==> src/rtl/audio_pkg.sv <==
// -----------------------------------------------------------------------------
// audio_pkg
// Shared definitions for the audio sample scheduler:
//   - state_e       : scheduler FSM states
//   - addr_t        : 17-bit audio ROM address
//   - SILENT_ADDR   : address presented while nothing is playing
//   - BGM_START/END : inclusive address ranges of the four background tracks
//   - SFX_START/END : inclusive address ranges of the three sound effects
// -----------------------------------------------------------------------------
package audio_pkg;

  typedef enum logic [1:0] {
    WAIT_INIT = 2'd0,
    IDLE      = 2'd1,
    BGM       = 2'd2,
    SFX       = 2'd3
  } state_e;

  localparam int ADDR_W  = 17;
  localparam int BGM_NUM = 4;
  localparam int SFX_NUM = 3;

  typedef logic [ADDR_W-1:0] addr_t;

  localparam addr_t      SILENT_ADDR  = 17'h1FFFF;
  localparam logic [2:0] TRACK_SILENT = 3'd7;

  // ROM layout: four music tracks followed by three short effects.
  // NOTE: these are constant lookup tables, not storage, so there is nothing to reset.
  localparam addr_t BGM_START [BGM_NUM] = '{17'd0,     17'd46095, 17'd80000, 17'd100000};
  localparam addr_t BGM_END   [BGM_NUM] = '{17'd46094, 17'd79999, 17'd99999, 17'd119999};
  localparam addr_t SFX_START [SFX_NUM] = '{17'd120000, 17'd120032, 17'd120080};
  localparam addr_t SFX_END   [SFX_NUM] = '{17'd120031, 17'd120079, 17'd120143};

endpackage

==> src/rtl/audio_scheduler_if.sv <==
// -----------------------------------------------------------------------------
// audio_scheduler_if
// Codec / request bus of the audio scheduler.
//   Inputs to the scheduler : INIT_FINISH, data_over, bgm_en, bgm_sel, sfx_req
//   Outputs of the scheduler: INIT, Add, sfx_ack, sfx_busy, track_id
// modport slave  : the scheduler itself
// modport master : whoever drives requests and the codec handshake
// -----------------------------------------------------------------------------
interface audio_scheduler_if #(
  parameter int SFX_N = 3
);
  logic             INIT_FINISH;
  logic             data_over;
  logic             bgm_en;
  logic [1:0]       bgm_sel;
  logic [SFX_N-1:0] sfx_req;

  logic             INIT;
  logic [16:0]      Add;
  logic [SFX_N-1:0] sfx_ack;
  logic             sfx_busy;
  logic [2:0]       track_id;

  modport slave (
    input  INIT_FINISH, data_over, bgm_en, bgm_sel, sfx_req,
    output INIT, Add, sfx_ack, sfx_busy, track_id
  );

  modport master (
    output INIT_FINISH, data_over, bgm_en, bgm_sel, sfx_req,
    input  INIT, Add, sfx_ack, sfx_busy, track_id
  );
endinterface

==> src/rtl/audio_rate_div.sv <==
// -----------------------------------------------------------------------------
// audio_rate_div
// Sample-rate divider: counts 0..DIV-1 while run=1 and pulses tick on the
// last count. While run=0 the counter is held at 0, so playback always
// starts a full sample period after it is enabled.
//   Clk   : system clock
//   Reset : asynchronous active-low reset
//   run   : counter enable (scheduler is playing)
//   tick  : one-cycle sample strobe
// -----------------------------------------------------------------------------
module audio_rate_div #(
  parameter int DIV = 126
) (
  input  logic Clk,
  input  logic Reset,
  input  logic run,
  output logic tick
);

  localparam int             CNT_W = (DIV > 1) ? $clog2(DIV) : 1;
  localparam logic [CNT_W-1:0] LAST = CNT_W'(DIV - 1);

  logic [CNT_W-1:0] cnt_q, cnt_d;

  always_comb begin
    cnt_d = cnt_q + CNT_W'(1);
    if (!run || cnt_q == LAST) begin
      cnt_d = '0;
    end
  end

  always_ff @(posedge Clk or negedge Reset) begin
    if (!Reset) begin
      cnt_q <= '0;
    end else begin
      cnt_q <= cnt_d;
    end
  end

  assign tick = run && (cnt_q == LAST);

endmodule

==> src/rtl/audio_scheduler.sv <==
// -----------------------------------------------------------------------------
// audio_scheduler
// Chooses which audio ROM region feeds the codec: background music (BGM),
// a one-shot sound effect (SFX) or silence, and steps the sample address
// once per sample tick when the codec is ready.
//   Clk   : system clock, all state on the rising edge
//   Reset : asynchronous active-low reset
//   bus   : audio_scheduler_if.slave (codec handshake, requests, Add/track_id)
// An SFX interrupts BGM; the BGM position is saved and resumed when the SFX
// ends. A lower-index SFX preempts a playing one without touching the save.
// -----------------------------------------------------------------------------
module audio_scheduler
  import audio_pkg::*;
#(
  parameter int DIV   = 126,
  parameter int SFX_N = 3
) (
  input  logic             Clk,
  input  logic             Reset,
  audio_scheduler_if.slave bus
);

  state_e           state_q, state_d;
  addr_t            add_q, add_d;
  addr_t            save_add_q, save_add_d;
  logic [2:0]       track_q, track_d;
  logic [1:0]       sfx_q, sfx_d;
  logic [1:0]       save_trk_q, save_trk_d;
  logic             save_vld_q, save_vld_d;
  logic [SFX_N-1:0] ack_q, ack_d;
  logic             init_q;

  logic             tick;
  logic             run;
  logic             req_vld;
  logic [1:0]       req_idx;
  logic             take_req;
  logic             sfx_done;
  logic [1:0]       bgm_cur;

  assign run     = (state_q == BGM) || (state_q == SFX);
  assign bgm_cur = track_q[1:0];

  audio_rate_div #(.DIV(DIV)) u_rate_div (
    .Clk   (Clk),
    .Reset (Reset),
    .run   (run),
    .tick  (tick)
  );

  // NOTE: every signal written here gets a default first, so no latch is inferred.
  always_comb begin
    state_d    = state_q;
    add_d      = add_q;
    track_d    = track_q;
    sfx_d      = sfx_q;
    save_add_d = save_add_q;
    save_trk_d = save_trk_q;
    save_vld_d = save_vld_q;
    ack_d      = '0;
    take_req   = 1'b0;

    // Priority encoder: scanning downwards leaves the lowest set index.
    req_vld = 1'b0;
    req_idx = '0;
    for (int i = SFX_N - 1; i >= 0; i--) begin
      if (bus.sfx_req[i]) begin
        req_vld = 1'b1;
        req_idx = 2'(i);
      end
    end

    sfx_done = (state_q == SFX) && tick && bus.data_over && (add_q == SFX_END[sfx_q]);

    case (state_q)
      WAIT_INIT: begin
        if (bus.INIT_FINISH) begin
          state_d = IDLE;
          add_d   = SILENT_ADDR;
          track_d = TRACK_SILENT;
        end
      end

      IDLE: begin
        take_req = req_vld;
        if (bus.bgm_en) begin
          state_d = BGM;
          add_d   = BGM_START[bus.bgm_sel];
          track_d = {1'b0, bus.bgm_sel};
        end
      end

      BGM: begin
        take_req = req_vld;
        if (tick) begin
          if (!bus.bgm_en) begin
            state_d = IDLE;
            add_d   = SILENT_ADDR;
            track_d = TRACK_SILENT;
          end else if (bus.bgm_sel != bgm_cur) begin
            add_d   = BGM_START[bus.bgm_sel];
            track_d = {1'b0, bus.bgm_sel};
          end else if (bus.data_over) begin
            add_d = (add_q == BGM_END[bgm_cur]) ? BGM_START[bgm_cur] : add_q + addr_t'(1);
          end
        end
      end

      SFX: begin
        // Only a strictly higher-priority request may preempt; on the final
        // sample the effect is finishing anyway, so any request is taken.
        take_req = req_vld && (sfx_done || (req_idx < sfx_q));
        if (sfx_done) begin
          save_vld_d = 1'b0;
          if (bus.bgm_en) begin
            state_d = BGM;
            add_d   = save_vld_q ? save_add_q : BGM_START[bus.bgm_sel];
            track_d = {1'b0, save_vld_q ? save_trk_q : bus.bgm_sel};
          end else begin
            state_d = IDLE;
            add_d   = SILENT_ADDR;
            track_d = TRACK_SILENT;
          end
        end else if (tick && bus.data_over) begin
          add_d = add_q + addr_t'(1);
        end
      end

      default: state_d = WAIT_INIT;
    endcase

    // An accepted request overrides whatever the state logic chose above.
    if (take_req) begin
      state_d = SFX;
      add_d   = SFX_START[req_idx];
      track_d = {1'b1, req_idx};
      sfx_d   = req_idx;
      ack_d   = SFX_N'(1) << req_idx;
      if (state_q == BGM) begin
        save_add_d = add_q;
        save_trk_d = bgm_cur;
        save_vld_d = 1'b1;
      end else if (state_q == IDLE) begin
        save_vld_d = 1'b0;
      end
    end
  end

  // NOTE: non-blocking assignments so every register samples pre-edge values.
  always_ff @(posedge Clk or negedge Reset) begin
    if (!Reset) begin
      state_q    <= WAIT_INIT;
      add_q      <= '0;
      track_q    <= TRACK_SILENT;
      sfx_q      <= '0;
      save_add_q <= '0;
      save_trk_q <= '0;
      save_vld_q <= 1'b0;
      ack_q      <= '0;
      init_q     <= 1'b0;
    end else begin
      state_q    <= state_d;
      add_q      <= add_d;
      track_q    <= track_d;
      sfx_q      <= sfx_d;
      save_add_q <= save_add_d;
      save_trk_q <= save_trk_d;
      save_vld_q <= save_vld_d;
      ack_q      <= ack_d;
      init_q     <= 1'b1;
    end
  end

  assign bus.INIT     = init_q;
  assign bus.Add      = add_q;
  assign bus.sfx_ack  = ack_q;
  assign bus.sfx_busy = (state_q == SFX);
  assign bus.track_id = track_q;

endmodule

==> src/flat_wrapper.sv <==
// flat-port wrapper written by rule: the top's interface ports become plain ports
module audio_scheduler_flat import audio_pkg::*;
#(
  parameter int DIV   = 126,
  parameter int SFX_N = 3
)
  (Clk, Reset, bus_INIT_FINISH, bus_data_over, bus_bgm_en, bus_bgm_sel, bus_sfx_req, bus_INIT, bus_Add, bus_sfx_ack, bus_sfx_busy, bus_track_id);
  audio_scheduler_if #(.SFX_N(SFX_N)) bus_i ();
  input  logic Clk;
  input  logic Reset;
  input wire logic [$bits(bus_i.INIT_FINISH)-1:0] bus_INIT_FINISH;
  input wire logic [$bits(bus_i.data_over)-1:0] bus_data_over;
  input wire logic [$bits(bus_i.bgm_en)-1:0] bus_bgm_en;
  input wire logic [$bits(bus_i.bgm_sel)-1:0] bus_bgm_sel;
  input wire logic [$bits(bus_i.sfx_req)-1:0] bus_sfx_req;
  output wire logic [$bits(bus_i.INIT)-1:0] bus_INIT;
  output wire logic [$bits(bus_i.Add)-1:0] bus_Add;
  output wire logic [$bits(bus_i.sfx_ack)-1:0] bus_sfx_ack;
  output wire logic [$bits(bus_i.sfx_busy)-1:0] bus_sfx_busy;
  output wire logic [$bits(bus_i.track_id)-1:0] bus_track_id;
  assign bus_i.INIT_FINISH = bus_INIT_FINISH;
  assign bus_i.data_over = bus_data_over;
  assign bus_i.bgm_en = bus_bgm_en;
  assign bus_i.bgm_sel = bus_bgm_sel;
  assign bus_i.sfx_req = bus_sfx_req;
  assign bus_INIT = bus_i.INIT;
  assign bus_Add = bus_i.Add;
  assign bus_sfx_ack = bus_i.sfx_ack;
  assign bus_sfx_busy = bus_i.sfx_busy;
  assign bus_track_id = bus_i.track_id;
  audio_scheduler #(.DIV(DIV), .SFX_N(SFX_N)) u_core (.Clk(Clk), .Reset(Reset), .bus(bus_i));
endmodule
==> config.mk <==
export PLATFORM = asap7
export DESIGN_NAME = audio_scheduler_flat
export DESIGN_NICKNAME = d
export VERILOG_FILES = /design/src/rtl/audio_pkg.sv /design/src/rtl/audio_scheduler_if.sv /design/src/rtl/audio_rate_div.sv /design/src/rtl/audio_scheduler.sv /design/src/flat_wrapper.sv
export SDC_FILE = /design/constraint.sdc
export NUM_CORES = 1
export LEC_CHECK = 0
export BUFFER_PORTS_ARGS = -buffer_cell BUFx2_ASAP7_75t_R
export CORE_MARGIN = 1
export CORE_UTILIZATION = 50
export CORNER = BC
export CTS_CLUSTER_SIZE = 12
export DETAILED_ROUTE_END_ITERATION = 10
export MAX_ROUTING_LAYER = M5
export PLACE_DENSITY = 0.7
export REMOVE_ABC_BUFFERS = 1
export SLEW_MARGIN = 15
export SYNTH_ARGS = -nofsm -noshare
export SYNTH_HDL_FRONTEND = slang
export SYNTH_SLANG_ARGS = --single-unit
==> constraint.sdc <==
# times in ps, capacitances in fF
create_clock -name Clk -period 541 [get_ports Clk]
set_input_delay 108.2 -clock Clk [delete_from_list [all_inputs] [get_ports Clk]]
set_output_delay 108.2 -clock Clk [all_outputs]
set_load 3 [all_outputs]
==> asap7_excerpts/config.mk <==
# Excerpt of asap7/config.mk
# A value set with ?= is a default, which the design's own settings replace.
export DONT_USE_CELLS          = *x1p*_ASAP7* *xp*_ASAP7*
export DONT_USE_CELLS          += SDF* ICG*
export IO_PLACER_H             ?= M4
export IO_PLACER_V             ?= M5
export MIN_ROUTING_LAYER       ?= M2
export MIN_CLK_ROUTING_LAYER   ?= M4
export MAX_ROUTING_LAYER       ?= M7
==> asap7_excerpts/tech.lef <==
# Excerpt of asap7/lef/asap7_tech_1x_201209.lef
LAYER M1
  TYPE ROUTING ;
  DIRECTION VERTICAL ;
  PITCH 0.036 ;
  WIDTH 0.018 ;
END M1
LAYER M2
  TYPE ROUTING ;
  DIRECTION HORIZONTAL ;
  WIDTH 0.018 ;
  PITCH 0.045 0.036 ;
END M2
LAYER M3
  TYPE ROUTING ;
  DIRECTION VERTICAL ;
  PITCH 0.036 ;
  WIDTH 0.018 ;
END M3
LAYER M4
  TYPE ROUTING ;
  DIRECTION HORIZONTAL ;
  PITCH 0.048 ;
  WIDTH 0.024 ;
END M4
LAYER M5
  TYPE ROUTING ;
  DIRECTION VERTICAL ;
  PITCH 0.048 ;
  WIDTH 0.024 ;
END M5
LAYER M6
  TYPE ROUTING ;
  DIRECTION HORIZONTAL ;
  PITCH 0.064 ;
  WIDTH 0.032 ;
END M6
LAYER M7
  TYPE ROUTING ;
  DIRECTION VERTICAL ;
  PITCH 0.064 ;
  WIDTH 0.032 ;
  TYPE ROUTING ;
  DIRECTION VERTICAL ;
END M7
# Excerpt of asap7/lef/asap7sc7p5t_28_R_1x_220121a.lef
SITE asap7sc7p5t
  CLASS CORE ;
  SIZE 0.054 BY 0.270 ;
END asap7sc7p5t
==> asap7_excerpts/setRC.tcl <==
# Excerpt of asap7/setRC.tcl
# Resistance in kohm and capacitance in fF, per um of wire. Final timing uses extracted values instead.
set_layer_rc -layer M2 -resistance 4.62311E-02 -capacitance 1.84542E-01
set_layer_rc -layer M3 -resistance 3.63251E-02 -capacitance 1.53955E-01
set_layer_rc -layer M4 -resistance 2.03083E-02 -capacitance 1.89434E-01
set_layer_rc -layer M5 -resistance 1.93005E-02 -capacitance 1.71593E-01
set_layer_rc -layer M6 -resistance 1.18619E-02 -capacitance 1.76146E-01
set_layer_rc -layer M7 -resistance 1.25311E-02 -capacitance 1.47030E-01
set_wire_rc -signal -resistance 3.23151E-02 -capacitance 1.73323E-01
set_wire_rc -clock -resistance 5.13971E-02 -capacitance 1.44549E-01
==> asap7_excerpts/cells.lib <==
/* An excerpt, not the whole library; the values are those that the flow read. It holds, for a
   selection of cell families, the type with the most instances after synthesis of run 1. Some cells
   of the worst setup path after synthesis of run 1 are included. Some of that path's arcs have
   their delay table, with only the index points near the path's slews and loads. Where several
   tables fit an arc's edges, the slowest sets its delay; tables that set no delay on this path are
   left out. The other tables are samples, cut to their first index points. All files have the units
   and conditions of the first. Everything else is left out. */
/* asap7/lib/NLDM/asap7sc7p5t_AO_RVT_FF_nldm_211120.lib.gz */
library (asap7sc7p5t_AO_RVT_FF_nldm_211120) {
  delay_model : table_lookup;
  capacitive_load_unit (1,ff);
  leakage_power_unit : "1pW";
  time_unit : "1ps";
  voltage_unit : "1V";
  nom_temperature : 0;
  nom_voltage : 0.77;
  operating_conditions (PVT_0P77V_0C) {
    process : 1;
    temperature : 0;
    voltage : 0.77;
  }
  lu_table_template (delay_template_7x7_x1) {
    variable_1 : input_net_transition;
    variable_2 : total_output_net_capacitance;
  }
  cell (AO21x1_ASAP7_75t_R) {
    area : 0.08748;
    pin (Y) {
      direction : output;
      function : "(A1 * A2) + (B)";
      timing () {
        related_pin : "B";
        timing_sense : positive_unate;
        timing_type : combinational;
        when : "(!A1 * A2)";
        cell_rise (delay_template_7x7_x1) {
          index_1 ("5, 10");
          index_2 ("1.44, 2.88, 5.76, 11.52");
          values ( \
            "12.4777, 16.3956, 24.0208, 39.1377", \
            "13.9384, 17.8686, 25.4949, 40.6422" \
          );
        }
      }
    }
    pin (A1) {
      direction : input;
      capacitance : 0.620008;
      rise_capacitance : 0.620008;
      fall_capacitance : 0.611597;
    }
    pin (A2) {
      direction : input;
      capacitance : 0.634173;
      rise_capacitance : 0.634173;
      fall_capacitance : 0.634001;
    }
    pin (B) {
      direction : input;
      capacitance : 0.634463;
      rise_capacitance : 0.626818;
      fall_capacitance : 0.634463;
    }
  }
}
/* asap7/lib/NLDM/asap7sc7p5t_INVBUF_RVT_FF_nldm_220122.lib.gz */
library (asap7sc7p5t_INVBUF_RVT_FF_nldm_211120) {
  cell (INVx1_ASAP7_75t_R) {
    area : 0.04374;
    leakage_power () {
      value : 32.6162;
    }
    pin (Y) {
      direction : output;
      function : "!A";
    }
    pin (A) {
      direction : input;
      capacitance : 0.683716;
      rise_capacitance : 0.683678;
      fall_capacitance : 0.683716;
    }
  }
}
/* asap7/lib/NLDM/asap7sc7p5t_OA_RVT_FF_nldm_211120.lib.gz */
library (asap7sc7p5t_OA_RVT_FF_nldm_211120) {
  power_lut_template (power_template_7x7_x1) {
    variable_1 : input_transition_time;
    variable_2 : total_output_net_capacitance;
  }
  cell (OA21x2_ASAP7_75t_R) {
    area : 0.10206;
    leakage_power () {
      value : 118.393;
    }
    pin (Y) {
      direction : output;
      function : "(A1 * B) + (A2 * B)";
      internal_power () {
        related_pin : "B";
        when : "(!A1 * A2)";
        rise_power (power_template_7x7_x1) {
          index_1 ("5, 10, 20");
          index_2 ("1.44, 2.88, 5.76");
          values ( \
            "0.2211, 0.231332, 0.242734", \
            "0.215092, 0.224645, 0.236653", \
            "0.210249, 0.217085, 0.221296" \
          );
        }
      }
    }
    pin (A1) {
      direction : input;
      capacitance : 0.618357;
      rise_capacitance : 0.61012;
      fall_capacitance : 0.618357;
    }
    pin (A2) {
      direction : input;
      capacitance : 0.64849;
      rise_capacitance : 0.64849;
      fall_capacitance : 0.648421;
    }
    pin (B) {
      direction : input;
      capacitance : 0.636321;
      rise_capacitance : 0.636321;
      fall_capacitance : 0.629252;
    }
  }
}
/* asap7/lib/NLDM/asap7sc7p5t_SIMPLE_RVT_FF_nldm_211120.lib.gz */
library (asap7sc7p5t_SIMPLE_RVT_FF_nldm_250407) {
  lu_table_template (delay_template_7x7) {
    variable_1 : input_net_transition;
    variable_2 : total_output_net_capacitance;
  }
  cell (AND4x1_ASAP7_75t_R) {
    area : 0.10206;
    pin (Y) {
      direction : output;
      function : "(A * B * C * D)";
      timing () {
        related_pin : "D";
        timing_sense : positive_unate;
        timing_type : combinational;
        cell_rise (delay_template_7x7) {
          index_1 ("5, 10, 20");
          index_2 ("0.72, 1.44");
          values ( \
            "21.5407, 24.4278", \
            "22.1376, 25.022", \
            "23.1777, 26.0617" \
          );
        }
      }
    }
    pin (A) {
      direction : input;
      capacitance : 0.65759;
      rise_capacitance : 0.656388;
      fall_capacitance : 0.65759;
    }
    pin (B) {
      direction : input;
      capacitance : 0.613859;
      rise_capacitance : 0.613859;
      fall_capacitance : 0.603316;
    }
    pin (C) {
      direction : input;
      capacitance : 0.612111;
      rise_capacitance : 0.612111;
      fall_capacitance : 0.600632;
    }
    pin (D) {
      direction : input;
      capacitance : 0.630056;
      rise_capacitance : 0.630056;
      fall_capacitance : 0.617848;
    }
  }
  cell (NAND2x1_ASAP7_75t_R) {
    area : 0.08748;
    cell_leakage_power : 73.0228;
    leakage_power () {
      value : 73.0228;
    }
    pin (Y) {
      direction : output;
      function : "(!A) + (!B)";
    }
    pin (A) {
      direction : input;
      capacitance : 1.07898;
      rise_capacitance : 1.07898;
      fall_capacitance : 1.04531;
    }
    pin (B) {
      direction : input;
      capacitance : 1.08055;
      rise_capacitance : 1.07894;
      fall_capacitance : 1.08055;
    }
  }
  cell (OR2x2_ASAP7_75t_R) {
    area : 0.08748;
    pin (Y) {
      direction : output;
      function : "(A) + (B)";
      timing () {
        related_pin : "B";
        timing_sense : positive_unate;
        timing_type : combinational;
        cell_rise (delay_template_7x7) {
          index_1 ("5, 10");
          index_2 ("1.44, 2.88");
          values ( \
            "13.5232, 15.8733", \
            "15.043, 17.3886" \
          );
        }
      }
    }
    pin (A) {
      direction : input;
      capacitance : 0.574119;
      rise_capacitance : 0.561511;
      fall_capacitance : 0.574119;
    }
    pin (B) {
      direction : input;
      capacitance : 0.572042;
      rise_capacitance : 0.572042;
      fall_capacitance : 0.571471;
    }
  }
  cell (XOR2x2_ASAP7_75t_R) {
    area : 0.16038;
    pin (Y) {
      direction : output;
      function : "(A * !B) + (!A * B)";
      timing () {
        related_pin : "A";
        timing_sense : non_unate;
        timing_type : combinational;
        cell_rise (delay_template_7x7) {
          index_1 ("20, 40, 80");
          index_2 ("1.44, 2.88");
          values ( \
            "27.5547, 30.1879", \
            "31.3886, 34.001", \
            "37.0121, 39.6316" \
          );
        }
      }
    }
    pin (A) {
      direction : input;
      capacitance : 0.995826;
      rise_capacitance : 0.918719;
      fall_capacitance : 0.995826;
    }
    pin (B) {
      direction : input;
      capacitance : 1.08174;
      rise_capacitance : 1.08174;
      fall_capacitance : 1.0752;
    }
  }
}
/* asap7/lib/NLDM/asap7sc7p5t_SEQ_RVT_FF_nldm_220123.lib */
library (asap7sc7p5t_SEQ_RVT_FF_nldm_220123) {
  power_lut_template (passive_power_template_7x1) {
    variable_1 : input_transition_time;
  }
  cell (DFFASRHQNx1_ASAP7_75t_R) {
    area : 0.37908;
    leakage_power () {
      value : 190.671;
    }
    pin (QN) {
      direction : output;
      function : "IQN";
    }
    pin (CLK) {
      direction : input;
      capacitance : 0.503152;
      rise_capacitance : 0.503152;
      fall_capacitance : 0.502958;
      internal_power () {
        when : "(!D * !RESETN * !SETN * !QN)";
        rise_power (passive_power_template_7x1) {
          index_1 ("5, 10");
          values ( \
            "0.3345, 0.32966" \
          );
        }
      }
    }
    pin (D) {
      direction : input;
      capacitance : 0.623429;
      rise_capacitance : 0.623429;
      fall_capacitance : 0.620511;
    }
    pin (RESETN) {
      direction : input;
      capacitance : 0.802909;
      rise_capacitance : 0.802909;
      fall_capacitance : 0.800303;
    }
    pin (SETN) {
      direction : input;
      capacitance : 1.16446;
      rise_capacitance : 1.16211;
      fall_capacitance : 1.16446;
    }
    ff (IQN,IQNN) {
      clear : "!SETN";
      clocked_on : "CLK";
      next_state : "!D";
      preset : "!RESETN";
    }
  }
}
; ---- Use of the excerpt's cells after synthesis of run 1
[synth_cells_by_type]
columns = lib_cell, n, area_um2
row1 = DFFASRHQNx1, 55, 20.849
row2 = NAND2x1, 54, 4.724
row3 = OA21x2, 51, 5.205
row4 = INVx1, 44, 1.925
row5 = AO21x1, 38, 3.324
row6 = OR2x2, 13, 1.137
row7 = AND4x1, 9, 0.919
row8 = XOR2x2, 6, 0.962
row9 = types not in the excerpt (33), 260, 28.941
row10 = all cells, 530, 67.987

; ---- Cell delays on the worst setup path before layout of run 1
; No wires, ideal clock.
[synth_launch]
kind = input-to-reg
port_arrival_ps = 108.2
[synth_arcs]
columns = lib_cell, pins, edges, input_slew_ps, load_cap_fF, cell_delay_ps, t_out_ps
row1 = BUFx2, A->Y, rise->rise, 0.0, 6.30, 18.4, 126.6
row2 = XOR2x2, A->Y, rise->rise, 21.5, 1.21, 27.4, 154.1
row3 = AND2x2, B->Y, rise->rise, 8.5, 1.15, 15.1, 169.1
row4 = AND2x2, B->Y, rise->rise, 7.6, 1.71, 15.8, 184.9
row5 = AND4x1, D->Y, rise->rise, 9.4, 0.57, 21.5, 206.4
row6 = OR2x2, B->Y, rise->rise, 9.7, 1.87, 15.7, 222.0
row7 = AO21x1, B->Y, rise->rise, 9.5, 4.61, 22.3, 244.3
row8 = BUFx2, A->Y, rise->rise, 30.4, 7.93, 28.4, 272.7
row9 = OA31x2, A1->Y, rise->rise, 26.7, 0.62, 25.6, 298.3
[synth_path_end]
arrival_ps = 298.3
required_time_ps = 526.3
path_slack_ps = 227.9

==> flow_metrics.py, run 1 <==
metrics = {
    "clock_tree": {
        "cts_buffers": 5,
        "cts_buffer_depth": 2,
        "h-tree-depth": 2,
        "cts_post_setup_buffers_inserted": 0,
        "cts_hold_buf": 0,
        "path_clk_slew_ps": 22,
        "clock_latency_ps": 47,
        "clock_tree_from_tritoncts": "done",
        "cts-root-buf": "BUFx4",
        "cts_repair_resize_count": 0,
        "clkSinkCount": 55,
    },
    "floorplanning": {
        "io_pins": 35,
        "initial_cell_density_of_the_core_pct": 51.6,
        "die_h_um": 13.7,
        "fp.dieArea_um2": 187,
        "floorplan.die.width_um": 13.7,
        "row_count": 42,
        "core_area_um2": 132,
    },
    "timing": {
        "max_clock_freq_ghz": 2.58,
        "setup_viol": 0,
        "fin_crit_sh_pct": 71.6,
        "slew-limit-headroom_pct": 37.0,
        "post_route_clock_skew_ps": 3.84,
        "unrepaired_setup_endpoints_after_global_routing": "no",
        "hold_violations": 0,
        "worstMarginPinSlew_ps": 201,
        "setup-tns-final_ps": 0,
        "final_period_demand_of_the_worst_path_ps": 387,
        "report.final.slew_viol_count": 0,
    },
    "global_route": {
        "global_route.usage.total_pct": 14.8,
        "grt_pass1_wl_um": 2620,
        "first_global_vias": 4874,
        "gr-total-overflow": 0,
        "pin_count_of_the_biggest_net_entering_global_routing": 56,
    },
    "worst_setup_path": {
        "timing.setup.critical_path_class": "register to register",
        "cp_max_fo": 18,
        "critical_path_arrival_ps": 430,
        "critical_path_data_required_time_ps": 583,
        "kind_of_end_point_of_the_critical_path": "register",
        "startpoint": "u_core.state_q[0]$_DFFE_PN0P_",
        "timing.rr.start": "u_core.state_q[0]$_DFFE_PN0P_",
        "cp-start-kind": "register",
    },
    "synthesis": {
        "syn_avg_cell_area_um2": 0.128,
        "synth_sequential_area_ratio_pct": 30.7,
        "synth.ff_latch_count": 55,
        "synthDistinctLibCells": 41,
        "mappedNetlistArea_um2": 68.0,
        "synth_cells": 530,
        "dominantRegCellSynth": "DFFASRHQNx1",
        "ys_async_sr_fraction_pct": 100,
        "yosys_warnings": 1,
    },
    "worst_hold_path": {
        "timing.hold.worst.start": "u_core.save_add_q[15]$_DFFE_PN0P_",
        "hp-class": "register to register",
    },
    "place": {
        "post-dp-hpwl_um": 1240,
        "port_buffers": 34,
        "place_inst": 662,
        "dpl-instance-area_um2": 72.0,
        "place.gp.congestion": 0.686,
    },
    "drt": {
        "wl_m4_um": 193,
        "detail_routed_via_count_per_cell": 8.11,
        "wirelength_m2_um": 630,
        "routed_wirelength_um": 1700,
        "route.vias.total": 5434,
        "dr.pass1.iters": 4,
        "antenna_violating_nets_post_route": 0,
        "drt_iter0_drc": 141,
        "remaining_drcs": 0,
        "amount_of_wire_on_m3_after_detailed_routing_um": 842,
        "detail_route.wl_per_cell_um": 2.53,
    },
    "power_and_ir_drop": {
        "power_leakage_nw": 38.6,
        "power_density_nw_per_um2": 16600,
        "peakVddDrop_mv": 3.80,
    },
    "finish": {
        "fin_area_um2": 72.9,
        "insertedDiodeCount": 0,
        "instances_no_fill": 670,
        "areaGrowthSynthToFinish_pct": 7.18,
        "layout-drive-gt1-share_pct": 31.4,
        "finalNetCount": 595,
    },
    "run": {
        "max-cap-violations": 0,
    },
    "run_status": {
        "outcome": "completed",
    },
}
metal layers:
| layer | share of wire (%) | GRT usage [%] | vias up |
|---|---|---|---|
| M6 | 0 | - | 0 |
| M1 | - | - | 1937 |
| M3 | 50 | 23.4 | 426 |
| M5 | 1.8 | 1.93 | 0 |
| M2 | 37 | 27.5 | 3034 |
| M7 | 0 | - | - |
| M4 | 11 | 2.44 | 37 |
worst max-delay path, cell delays in order, from the launching register on:
cell and delay, ps:
DFFASRHQNx1 86, OR2x2 44, INVx3 22, NAND3x1 14
AO211x2 21, AOI211x1 38, AOI21x1 33, AO21x1 58
OR3x1 36, OA22x2 21
sequential cells by signal, summed over array words and instances, names as in the netlist:
name and cells:
u_core.sfx_q 2, u_core.save_trk_q 2, u_core.bus.sfx_ack 3, u_core.state_q 2, u_core.bus.Add 17, u_core.bus.INIT 1
u_core.bus.track_id 3, u_core.u_rate_div.cnt_q 7, u_core.save_vld_q 1, u_core.save_add_q 17
where the power goes:
part | switching, mW | internal [mW] | total (mW) | leakage [nW]
sequential | 0.128 | 0.251 | 0.378 | 6.52
clock | 0.0491 | 0.0395 | 0.0886 | 0.696
combinational | 0.382 | 0.360 | 0.742 | 31.4
cells in the final DEF (no fill, tap or decap), drive strengths merged:
cell	instances
AND2	27
AND3	19
AND4	9
AND5	4
AO21	38
AO211	2
AO22	6
AO221	6
AO31	2
AO32	9
AOI21	11
AOI211	8
AOI22	2
AOI221	4
BUF	43
DFFASRHQN	55
INV	47
MAJ	1
NAND2	54
NAND3	1
NOR2	14
OA21	51
OA211	17
OA22	3
OA222	1
OA31	4
OAI21	20
OAI22	5
OR2	13
OR3	23
OR4	9
OR5	5
TIEHI	56
XNOR2	11
XOR2	6
cell families (layout without fill, tap and decap cells):
logic type,count (synthesis),after routing,share of synthesized area [%]
AOI/OAI and AO/OA,189,189,33.1
and+or+nand+nor,178,178,23.8
buffers and inverters,89,90,8.15
DFF,55,55,30.7
xor gates and xnor gates,17,17,4.03
adders and majority gates,1,1,0.193
other,1,56,0.0643
cell usage after synthesis, types with 8 or more instances:
master | count | share of area [%]
DFFASRHQNx1 | 55 | 31
NAND2x1 | 54 | 6.9
OA21x2 | 51 | 7.7
INVx1 | 44 | 2.8
AO21x1 | 38 | 4.9
BUFx2 | 33 | 3.5
AND2x2 | 27 | 3.5
OR3x1 | 22 | 2.8
OAI21x1 | 20 | 3.4
AND3x1 | 19 | 2.4
OA211x2 | 17 | 2.9
NOR2x1 | 14 | 1.8
OR2x2 | 13 | 1.7
AOI21x1 | 11 | 1.9
XNOR2x2 | 10 | 2.4
AND4x1 | 9 | 1.4
AO32x1 | 9 | 1.5
OR4x1 | 9 | 1.4
AOI211x1 | 8 | 2.1
area by class of cell:
class / count / area, um^2
Sequential cell: 55 / 20.8
Inverter: 47 / 2.11
Clock buffer: 8 / 0.889
Multi-Input combinational cell: 385 / 41.6
Fill cell: 744 / 58.8
Timing Repair Buffer: 35 / 2.57
Tap cell: 84 / 2.45
Tie cell: 56 / 2.45
per-stage QoR:
step           setup WS [ps]  total power, mW  hold WS (ps)  utilization (%)
2_1_floorplan            206            0.983          46.1                -
3_3_place_gp             160             1.11          47.7             54.7
3_5_place_dp             154             1.11          48.2             54.7
4_1_cts                  163             1.20          48.9             55.3
5_1_grt                  147             1.25          50.4             55.3
6_report                 154             1.21          48.9             55.3
worst paths after layout:
path / cells past startpoint / endpoint / slack (ps)
worst max-delay path: 9 / u_core.bus.Add[15]$_DFFE_PN0P_ / 154
worst min register to register: 2 / u_core.save_add_q[15]$_DFFE_PN0P_ / 49
worst max register to register: 9 / u_core.bus.Add[15]$_DFFE_PN0P_ / 154
min in group asynchronous: 1 / u_core.u_rate_div.cnt_q[4]$_DFF_PN0_ / 98
worst min-delay path: 2 / u_core.save_add_q[15]$_DFFE_PN0P_ / 49
max in group asynchronous: 1 / u_core.bus.track_id[1]$_DFFE_PN1P_ / 372
Note: power is estimated with default switching activity, not from simulation.
==> inputs of run 2 (changes only) <==
--- a/config.mk
+++ b/config.mk
@@ -5,6 +5,7 @@
 export SDC_FILE = /design/constraint.sdc
 export NUM_CORES = 1
 export LEC_CHECK = 0
+export ABC_AREA = 1
 export BUFFER_PORTS_ARGS = -buffer_cell BUFx2_ASAP7_75t_R
 export CORE_MARGIN = 1
 export CORE_UTILIZATION = 50
@@ -12,7 +13,7 @@
 export CTS_CLUSTER_SIZE = 12
 export DETAILED_ROUTE_END_ITERATION = 10
 export MAX_ROUTING_LAYER = M5
-export PLACE_DENSITY = 0.7
+export PLACE_DENSITY = 0.72
 export REMOVE_ABC_BUFFERS = 1
 export SLEW_MARGIN = 15
 export SYNTH_ARGS = -nofsm -noshare
==> constraint.sdc (replaced) <==
# times in ps, capacitances in fF
create_clock -name Clk -period 320 [get_ports Clk]
set_input_delay 64 -clock Clk [delete_from_list [all_inputs] [get_ports Clk]]
set_output_delay 64 -clock Clk [all_outputs]
set_load 3 [all_outputs]
==> run 2 against run 1 <==
Sequential power rose by 44%. Flip-flop and latch count unchanged. First-iteration DRC count fell by 9.2%. Combinational power grew to 2.9 times the previous value. Cell count is 35% higher. Sequential share of layout area is 5.9 points lower. Area after synthesis grew 21%. Via count rose by 20%. Wire length is 24% higher. Clock power rose by 48%. Maximum frequency increased by 24%. Register-to-register slack worse by 150 ps. Critical path type unchanged. Critical endpoint unchanged. Largest cell class unchanged. Largest power group unchanged.
==> flow_metrics.py, run 2 <==
metrics = {
    "synthesis": {
        "leading_cell_type_by_number_of_instances_after_synthesis": "NAND2x1",
        "dominantRegCellSynth": "DFFASRHQNx1",
        "post-synth-top-area-fraction_pct": 25.2,
        "synth_area_leader_cell": "DFFASRHQNx1",
        "synthDistinctLibCells": 33,
        "synth.ff_latch_count": 55,
        "synth_top_cells_by_count": "NAND2x1 (100), NOR2x1 (99), INVx1 (90)",
        "synth_sequential_area_ratio_pct": 25.2,
        "mappedNetlistArea_um2": 82.6,
        "synth_cells": 706,
        "synth_simple_gate_area_share_pct": 33.3,
        "synth.top_cells.by_area": "DFFASRHQNx1 (25%), OAI21x1 (11%), NAND2x1 (11%)",
        "syn_avg_cell_area_um2": 0.117,
        "combinational_family_with_the_most_area_after_synthesis": "simple AND/OR/NAND/NOR gates",
        "yosys_warnings": 1,
        "synth_fa_ha_area_share_pct": 0,
        "ys_async_sr_fraction_pct": 100,
        "synth_xor_xnor_area_share_pct": 5.63,
        "synth-compound-area-share_pct": 26.9,
    },
    "global_route": {
        "gr-total-overflow": 0,
        "grt_pass1_wl_um": 3230,
        "global_route.usage.total_pct": 15.1,
        "first_global_vias": 5955,
        "pin_count_of_the_biggest_net_entering_global_routing": 34,
    },
    "timing": {
        "setup_viol": 0,
        "final_critical_path_setup_slack_ps": 6.43,
        "max_clock_freq_ghz": 3.19,
        "unrepaired_setup_endpoints_after_global_routing": "no",
        "setup-tns-final_ps": 0,
        "hold_violations": 0,
        "slew-limit-headroom_pct": 61.8,
        "fin_crit_sh_pct": 98.0,
        "post_route_clock_skew_ps": 3.19,
        "final_period_demand_of_the_worst_path_ps": 314,
        "worstMarginPinSlew_ps": 122,
        "report.final.slew_viol_count": 0,
    },
    "finish": {
        "finalNetCount": 820,
        "instances_no_fill": 905,
        "area_of_the_multi_input_gates_um2": 54.4,
        "layout.core_utilization_pct": 56.5,
        "insertedDiodeCount": 0,
        "areaGrowthSynthToFinish_pct": 11.1,
        "fillerInstances": 916,
        "layout.area.seq_um2": 20.8,
        "most-common-layout-cells": "NAND2x1 (100), NOR2x1 (99), INVx1 (90), OAI21x1 (78), AO21x1 (58)",
        "layout-drive-gt1-share_pct": 21.7,
        "layout.cells.most_common": "NAND2x1",
    },
    "drt": {
        "routed_wirelength_um": 2100,
        "antenna_violating_nets_post_route": 0,
        "wl_m4_um": 249,
        "wirelength_m2_um": 734,
        "route.vias.total": 6525,
        "amount_of_wire_on_m3_after_detailed_routing_um": 1070,
        "dr.pass1.iters": 4,
        "drt_iter0_drc": 128,
        "detail_route.wl_per_cell_um": 2.32,
        "remaining_drcs": 0,
        "detail_routed_via_count_per_cell": 7.21,
    },
    "place": {
        "place.gp.congestion": 0.759,
        "placement.setup.worst_slack_ps": 14.3,
        "place_inst": 895,
        "post-dp-hpwl_um": 1720,
        "port_buffers": 34,
    },
    "clock_tree": {
        "path_clk_slew_ps": 22,
        "cts_buffer_depth": 2,
        "cts_repair_resize_count": 0,
        "clkSinkCount": 55,
        "cts_hold_buf": 0,
        "cts_buffers": 5,
        "h-tree-depth": 2,
        "cts-root-buf": "BUFx4",
        "clock_tree_from_tritoncts": "done",
        "clock_latency_ps": 46,
    },
    "worst_setup_path": {
        "critical_path.reg2reg.endpoint": "u_core.bus.Add[15]$_DFFE_PN0P_",
        "critical_path_arrival_ps": 347,
        "ff2ff_path_depth": 14,
        "slowest_stage": "DFFASRHQNx1",
        "cp_common_cell": "OAI21x1",
        "kind_of_end_point_of_the_critical_path": "register",
        "cp_slowest_stage_delay_ps": 67,
        "critical_path_data_required_time_ps": 353,
        "timing.rr.start": "u_core.sfx_q[0]$_DFFE_PN0P_",
        "reg2reg_slack_ps": 6,
        "cp-start-kind": "register",
        "cp_max_fo": 12,
        "crit_path_cell_trace": "NAND2x2 -> INVx2 -> NAND2x1 -> OAI21x1 -> INVx1 -> NOR2x1 -> NAND2x1 -> OAI21x1 -> AOI21x1 -> AOI21x1 -> NAND2x1 -> BUFx3 -> OAI21x1 -> OAI21x1",
        "timing.setup.critical_path_class": "register to register",
    },
    "power_and_ir_drop": {
        "peakVddDrop_mv": 6.67,
        "power_density_nw_per_um2": 31100,
        "power_leakage_nw": 48.8,
    },
    "floorplanning": {
        "floorplan.die.width_um": 14.9,
        "io_pins": 35,
        "die_h_um": 14.9,
        "fp.dieArea_um2": 221,
        "core_area_um2": 162,
        "row_count": 47,
        "initial_cell_density_of_the_core_pct": 50.9,
    },
    "run": {
        "max-cap-violations": 0,
    },
    "worst_hold_path": {
        "hp-class": "input port to asynchronous set/reset pin",
    },
    "run_status": {
        "outcome": "completed",
    },
}
## run 2: cell types whose count changed in the layout (fill, tap and decap cells not counted), moves of 20 or more
cell	previous run	this run
OR3x1	22	0
XOR2x2	6	29
AOI21x1	11	39
AO21x1	38	58
NAND2x1	54	100
OAI21x1	20	78
BUFx3	1	36
OA21x2	51	16
NOR2x1	14	99
INVx1	44	90
## run 2: logic make-up (layout without fill, tap and decap cells)
group,after synthesis,after routing
compound gates,204,204
xor+xnor,29,29
buf+inv,132,182
flops,55,55
other cells,1,56
simple gates,285,285
## run 2: power breakdown
group          internal [mW]  switching (mW)
Sequential             0.406           0.137
Combinational          0.834            1.35
Clock                 0.0453          0.0860
Total                   1.29            1.57
## run 2: final cells by class
class,instances,share of cell area (%)
Clock buffer,6,0.635
Clock inverter,2,0.159
Multi-Input combinational cell,518,59.2
Inverter,102,5.16
Sequential cell,55,22.7
Tie cell,56,2.67
Tap cell,94,2.99
Timing Repair Buffer,72,6.45
## run 2: worst max path at each step
stage | startpoint | end | slack [ps]
6_report | u_core.sfx_q[0]$_DFFE_PN0P_ | u_core.bus.Add[15]$_DFFE_PN0P_ | 6
2_1_floorplan | u_core.state_q[1]$_DFFE_PN0P_ | u_core.save_add_q[13]$_DFFE_PN0P_ | -56
4_1_cts | u_core.sfx_q[0]$_DFFE_PN0P_ | u_core.bus.Add[8]$_DFFE_PN0P_ | 13
5_1_grt | u_core.sfx_q[0]$_DFFE_PN0P_ | u_core.bus.Add[15]$_DFFE_PN0P_ | 0.4
3_5_place_dp | u_core.sfx_q[0]$_DFFE_PN0P_ | u_core.bus.Add[8]$_DFFE_PN0P_ | 14
3_3_place_gp | bus_data_over | u_core.bus.Add[4]$_DFFE_PN0P_ | 19
## run 2: critical path: cells and delay by family, from the launching register on
family / cells / cell delay [ps]
AOI/OAI and AO/OA: 6 / 94
and+or+nand+nor: 5 / 78
DFF: 1 / 67
buffers and inverters: 3 / 51
## run 2: through the flow
step,instance area [um^2],power [mW],hold WS (ps)
after floorplan,82.4,2.27,38.2
after global placement,90.9,2.69,48.4
after detailed placement,90.9,2.71,48.7
after CTS,91.6,2.84,35.5
after global routing,91.8,2.94,34.9
final,91.8,2.85,33.8
## run 2: timing repair
| action | 4_1_cts | 5_1_grt |
|---|---|---|
| setup buffers | 0 | 2 |
| endpoints found under the setup margin | 0 | 1 |
| hold endpoints to repair | 0 | 0 |
## run 2: layer usage
metal / track usage (%) / up-vias / share of wire (%)
M7: - / - / 0
M6: - / 0 / 0
M5: 2.13 / 0 / 2.2
M4: 2.49 / 43 / 12
M3: 24.7 / 498 / 51
M2: 26.7 / 3576 / 35
M1: - / 2408 / -
==> inputs of run 3 (changes only) <==
--- a/config.mk
+++ b/config.mk
@@ -7,11 +7,12 @@
 export LEC_CHECK = 0
 export ABC_AREA = 1
 export BUFFER_PORTS_ARGS = -buffer_cell BUFx2_ASAP7_75t_R
-export CORE_MARGIN = 1
+export CORE_MARGIN = 2
 export CORE_UTILIZATION = 50
 export CORNER = BC
 export CTS_CLUSTER_SIZE = 12
 export DETAILED_ROUTE_END_ITERATION = 10
+export HOLD_SLACK_MARGIN = 6.0
 export MAX_ROUTING_LAYER = M5
 export PLACE_DENSITY = 0.72
 export REMOVE_ABC_BUFFERS = 1
==> run 3 against run 2 <==
Register-to-register slack improved by 3 ps. Sequential power fell by 2%. Largest power group unchanged. Non-clock buffer count rose by 5. Combinational power rose by 2%.
==> flow_metrics.py, run 3 (same netlist as run 2, synthesis figures left out) <==
metrics = {
    "run_status": {
        "outcome": "completed",
    },
    "worst_setup_path": {
        "reg2reg_slack_ps": 10,
        "number_of_buffer_and_inverter_stages_on_the_critical_path": 2,
        "kind_of_end_point_of_the_critical_path": "register",
        "cp_max_fo": 11,
        "critical_path_arrival_ps": 342,
        "cp_top_family": "simple AND/OR/NAND/NOR gates",
        "cp_slowest_stage_delay_ps": 60,
        "slowest_stage": "DFFASRHQNx1",
        "cp-start-kind": "register",
        "timing.setup.critical_path_class": "register to register",
        "crit_path_cell_trace": "NAND2x2 -> INVx2 -> NAND2x1 -> OAI21x1 -> NAND2x1 -> NOR2x1 -> AOI21x1 -> OAI21x1 -> NOR2x2 -> NAND2x2 -> NAND2x2 -> INVx1 -> AOI21x1",
        "critical_path_data_required_time_ps": 352,
        "cp_common_cell": "NAND2x2",
    },
    "timing": {
        "post_route_clock_skew_ps": 4.38,
        "fin_crit_sh_pct": 97.0,
        "final_period_demand_of_the_worst_path_ps": 310,
        "setup-tns-final_ps": 0,
        "unrepaired_setup_endpoints_after_global_routing": "no",
        "worstMarginPinSlew_ps": 88.8,
        "setup_viol": 0,
        "hold_violations": 0,
        "max_clock_freq_ghz": 3.22,
        "report.final.slew_viol_count": 0,
        "slew-limit-headroom_pct": 72.2,
    },
    "drt": {
        "remaining_drcs": 0,
        "routed_wirelength_um": 2150,
        "amount_of_wire_on_m3_after_detailed_routing_um": 1110,
        "wl_m4_um": 263,
        "dr.pass1.iters": 6,
        "detail_routed_via_count_per_cell": 7.26,
        "route.vias.total": 6601,
        "wirelength_m2_um": 741,
        "antenna_violating_nets_post_route": 0,
        "drt_iter0_drc": 122,
        "detail_route.wl_per_cell_um": 2.36,
    },
    "finish": {
        "areaGrowthSynthToFinish_pct": 11.9,
        "instances_no_fill": 909,
        "layout.cells.most_common": "NAND2x1",
        "insertedDiodeCount": 0,
        "most-common-layout-cells": "NAND2x1 (100), NOR2x1 (99), INVx1 (90), OAI21x1 (78), AO21x1 (58)",
        "finalNetCount": 825,
        "fillerInstances": 891,
        "layout-drive-gt1-share_pct": 22.1,
    },
    "place": {
        "place.gp.congestion": 0.712,
        "place_inst": 897,
        "post-dp-hpwl_um": 1760,
        "port_buffers": 34,
    },
    "global_route": {
        "pin_count_of_the_biggest_net_entering_global_routing": 34,
        "gr-total-overflow": 0,
        "first_global_vias": 5951,
        "global_route.usage.total_pct": 12.0,
        "grt_pass1_wl_um": 3290,
    },
    "clock_tree": {
        "cts_hold_buf": 0,
        "clkSinkCount": 55,
        "clock_tree_from_tritoncts": "done",
        "path_clk_slew_ps": 22,
        "clock_latency_ps": 46,
        "cts-root-buf": "BUFx4",
        "cts_buffer_depth": 2,
        "h-tree-depth": 2,
        "cts_buffers": 5,
    },
    "power_and_ir_drop": {
        "power_density_nw_per_um2": 31400,
        "power_leakage_nw": 49.3,
        "peakVddDrop_mv": 6.81,
        "total_power_mw": 2.91,
    },
    "floorplanning": {
        "die_h_um": 16.9,
        "row_count": 47,
        "floorplan.die.width_um": 16.9,
        "core_area_um2": 162,
        "initial_cell_density_of_the_core_pct": 50.9,
        "fp.dieArea_um2": 284,
        "io_pins": 35,
    },
    "run": {
        "max-cap-violations": 0,
    },
    "worst_hold_path": {
        "hp-class": "input port to asynchronous set/reset pin",
    },
}
-- run 3: cell types whose count changed in the layout (fill, tap and decap cells not counted), sizes merged --
cell,previous run,this run
BUF,78,84
INV,104,102
-- run 3: layout make-up --
type	count	area (um^2)	area share (%)
inverter	102	4.74	5.13
multi-input combinational	518	54.4	58.8
tap	94	2.74	2.97
tie	56	2.45	2.65
timing repair buffer	77	6.36	6.88
sequential	55	20.8	22.6
clock buffer	7	0.919	0.994
-- run 3: final timing paths --
check,cells after the start,startpoint,to
min in group Clk,3,bus_sfx_req[1],u_core.bus.sfx_ack[0]$_DFF_PN0_
min reg2reg,2,u_core.save_trk_q[1]$_DFFE_PN0P_,u_core.save_trk_q[1]$_DFFE_PN0P_
max in group asynchronous,2,Reset,u_core.bus.Add[2]$_DFFE_PN0P_
max reg2reg,13,u_core.sfx_q[0]$_DFFE_PN0P_,u_core.bus.Add[13]$_DFFE_PN0P_
min,1,Reset,u_core.state_q[1]$_DFFE_PN0P_
max,13,u_core.sfx_q[0]$_DFFE_PN0P_,u_core.bus.Add[13]$_DFFE_PN0P_
-- run 3: per-layer routing --
metal | track usage (%) | up-vias | part of all wire, %
M3 | 20.0 | 486 | 52
M7 | - | - | 0
M4 | 2.74 | 39 | 12
M6 | - | 0 | 0
M2 | 20.3 | 3658 | 34
M1 | - | 2418 | -
M5 | 1.23 | 0 | 1.6
-- run 3: stage by stage --
| stage | hold slack (ps) | util, % | instance area, um^2 | setup WS [ps] |
|---|---|---|---|---|
| after floorplan | 38.2 | - | 82.4 | -55.5 |
| after global placement | 48.5 | 56.0 | 91.0 | 6.37 |
| after detailed placement | 48.3 | 56.0 | 91.0 | -4.70 |
| after CTS | 27.5 | 56.7 | 92.0 | 3.13 |
| after global routing | 26.0 | 56.9 | 92.4 | 0.200 |
| final | 26.2 | 56.9 | 92.4 | 9.74 |
-- run 3: repair_timing --
item	CTS	global route
pin swaps	0	2
resized for setup	0	2
setup buffers	1	4
setup endpoints to repair	7	12
hold endpoints to repair	0	0
-- run 3: power breakdown --
part	internal, mW	switching, mW
registers	0.406	0.128
clock network	0.0729	0.0805
logic	0.850	1.37
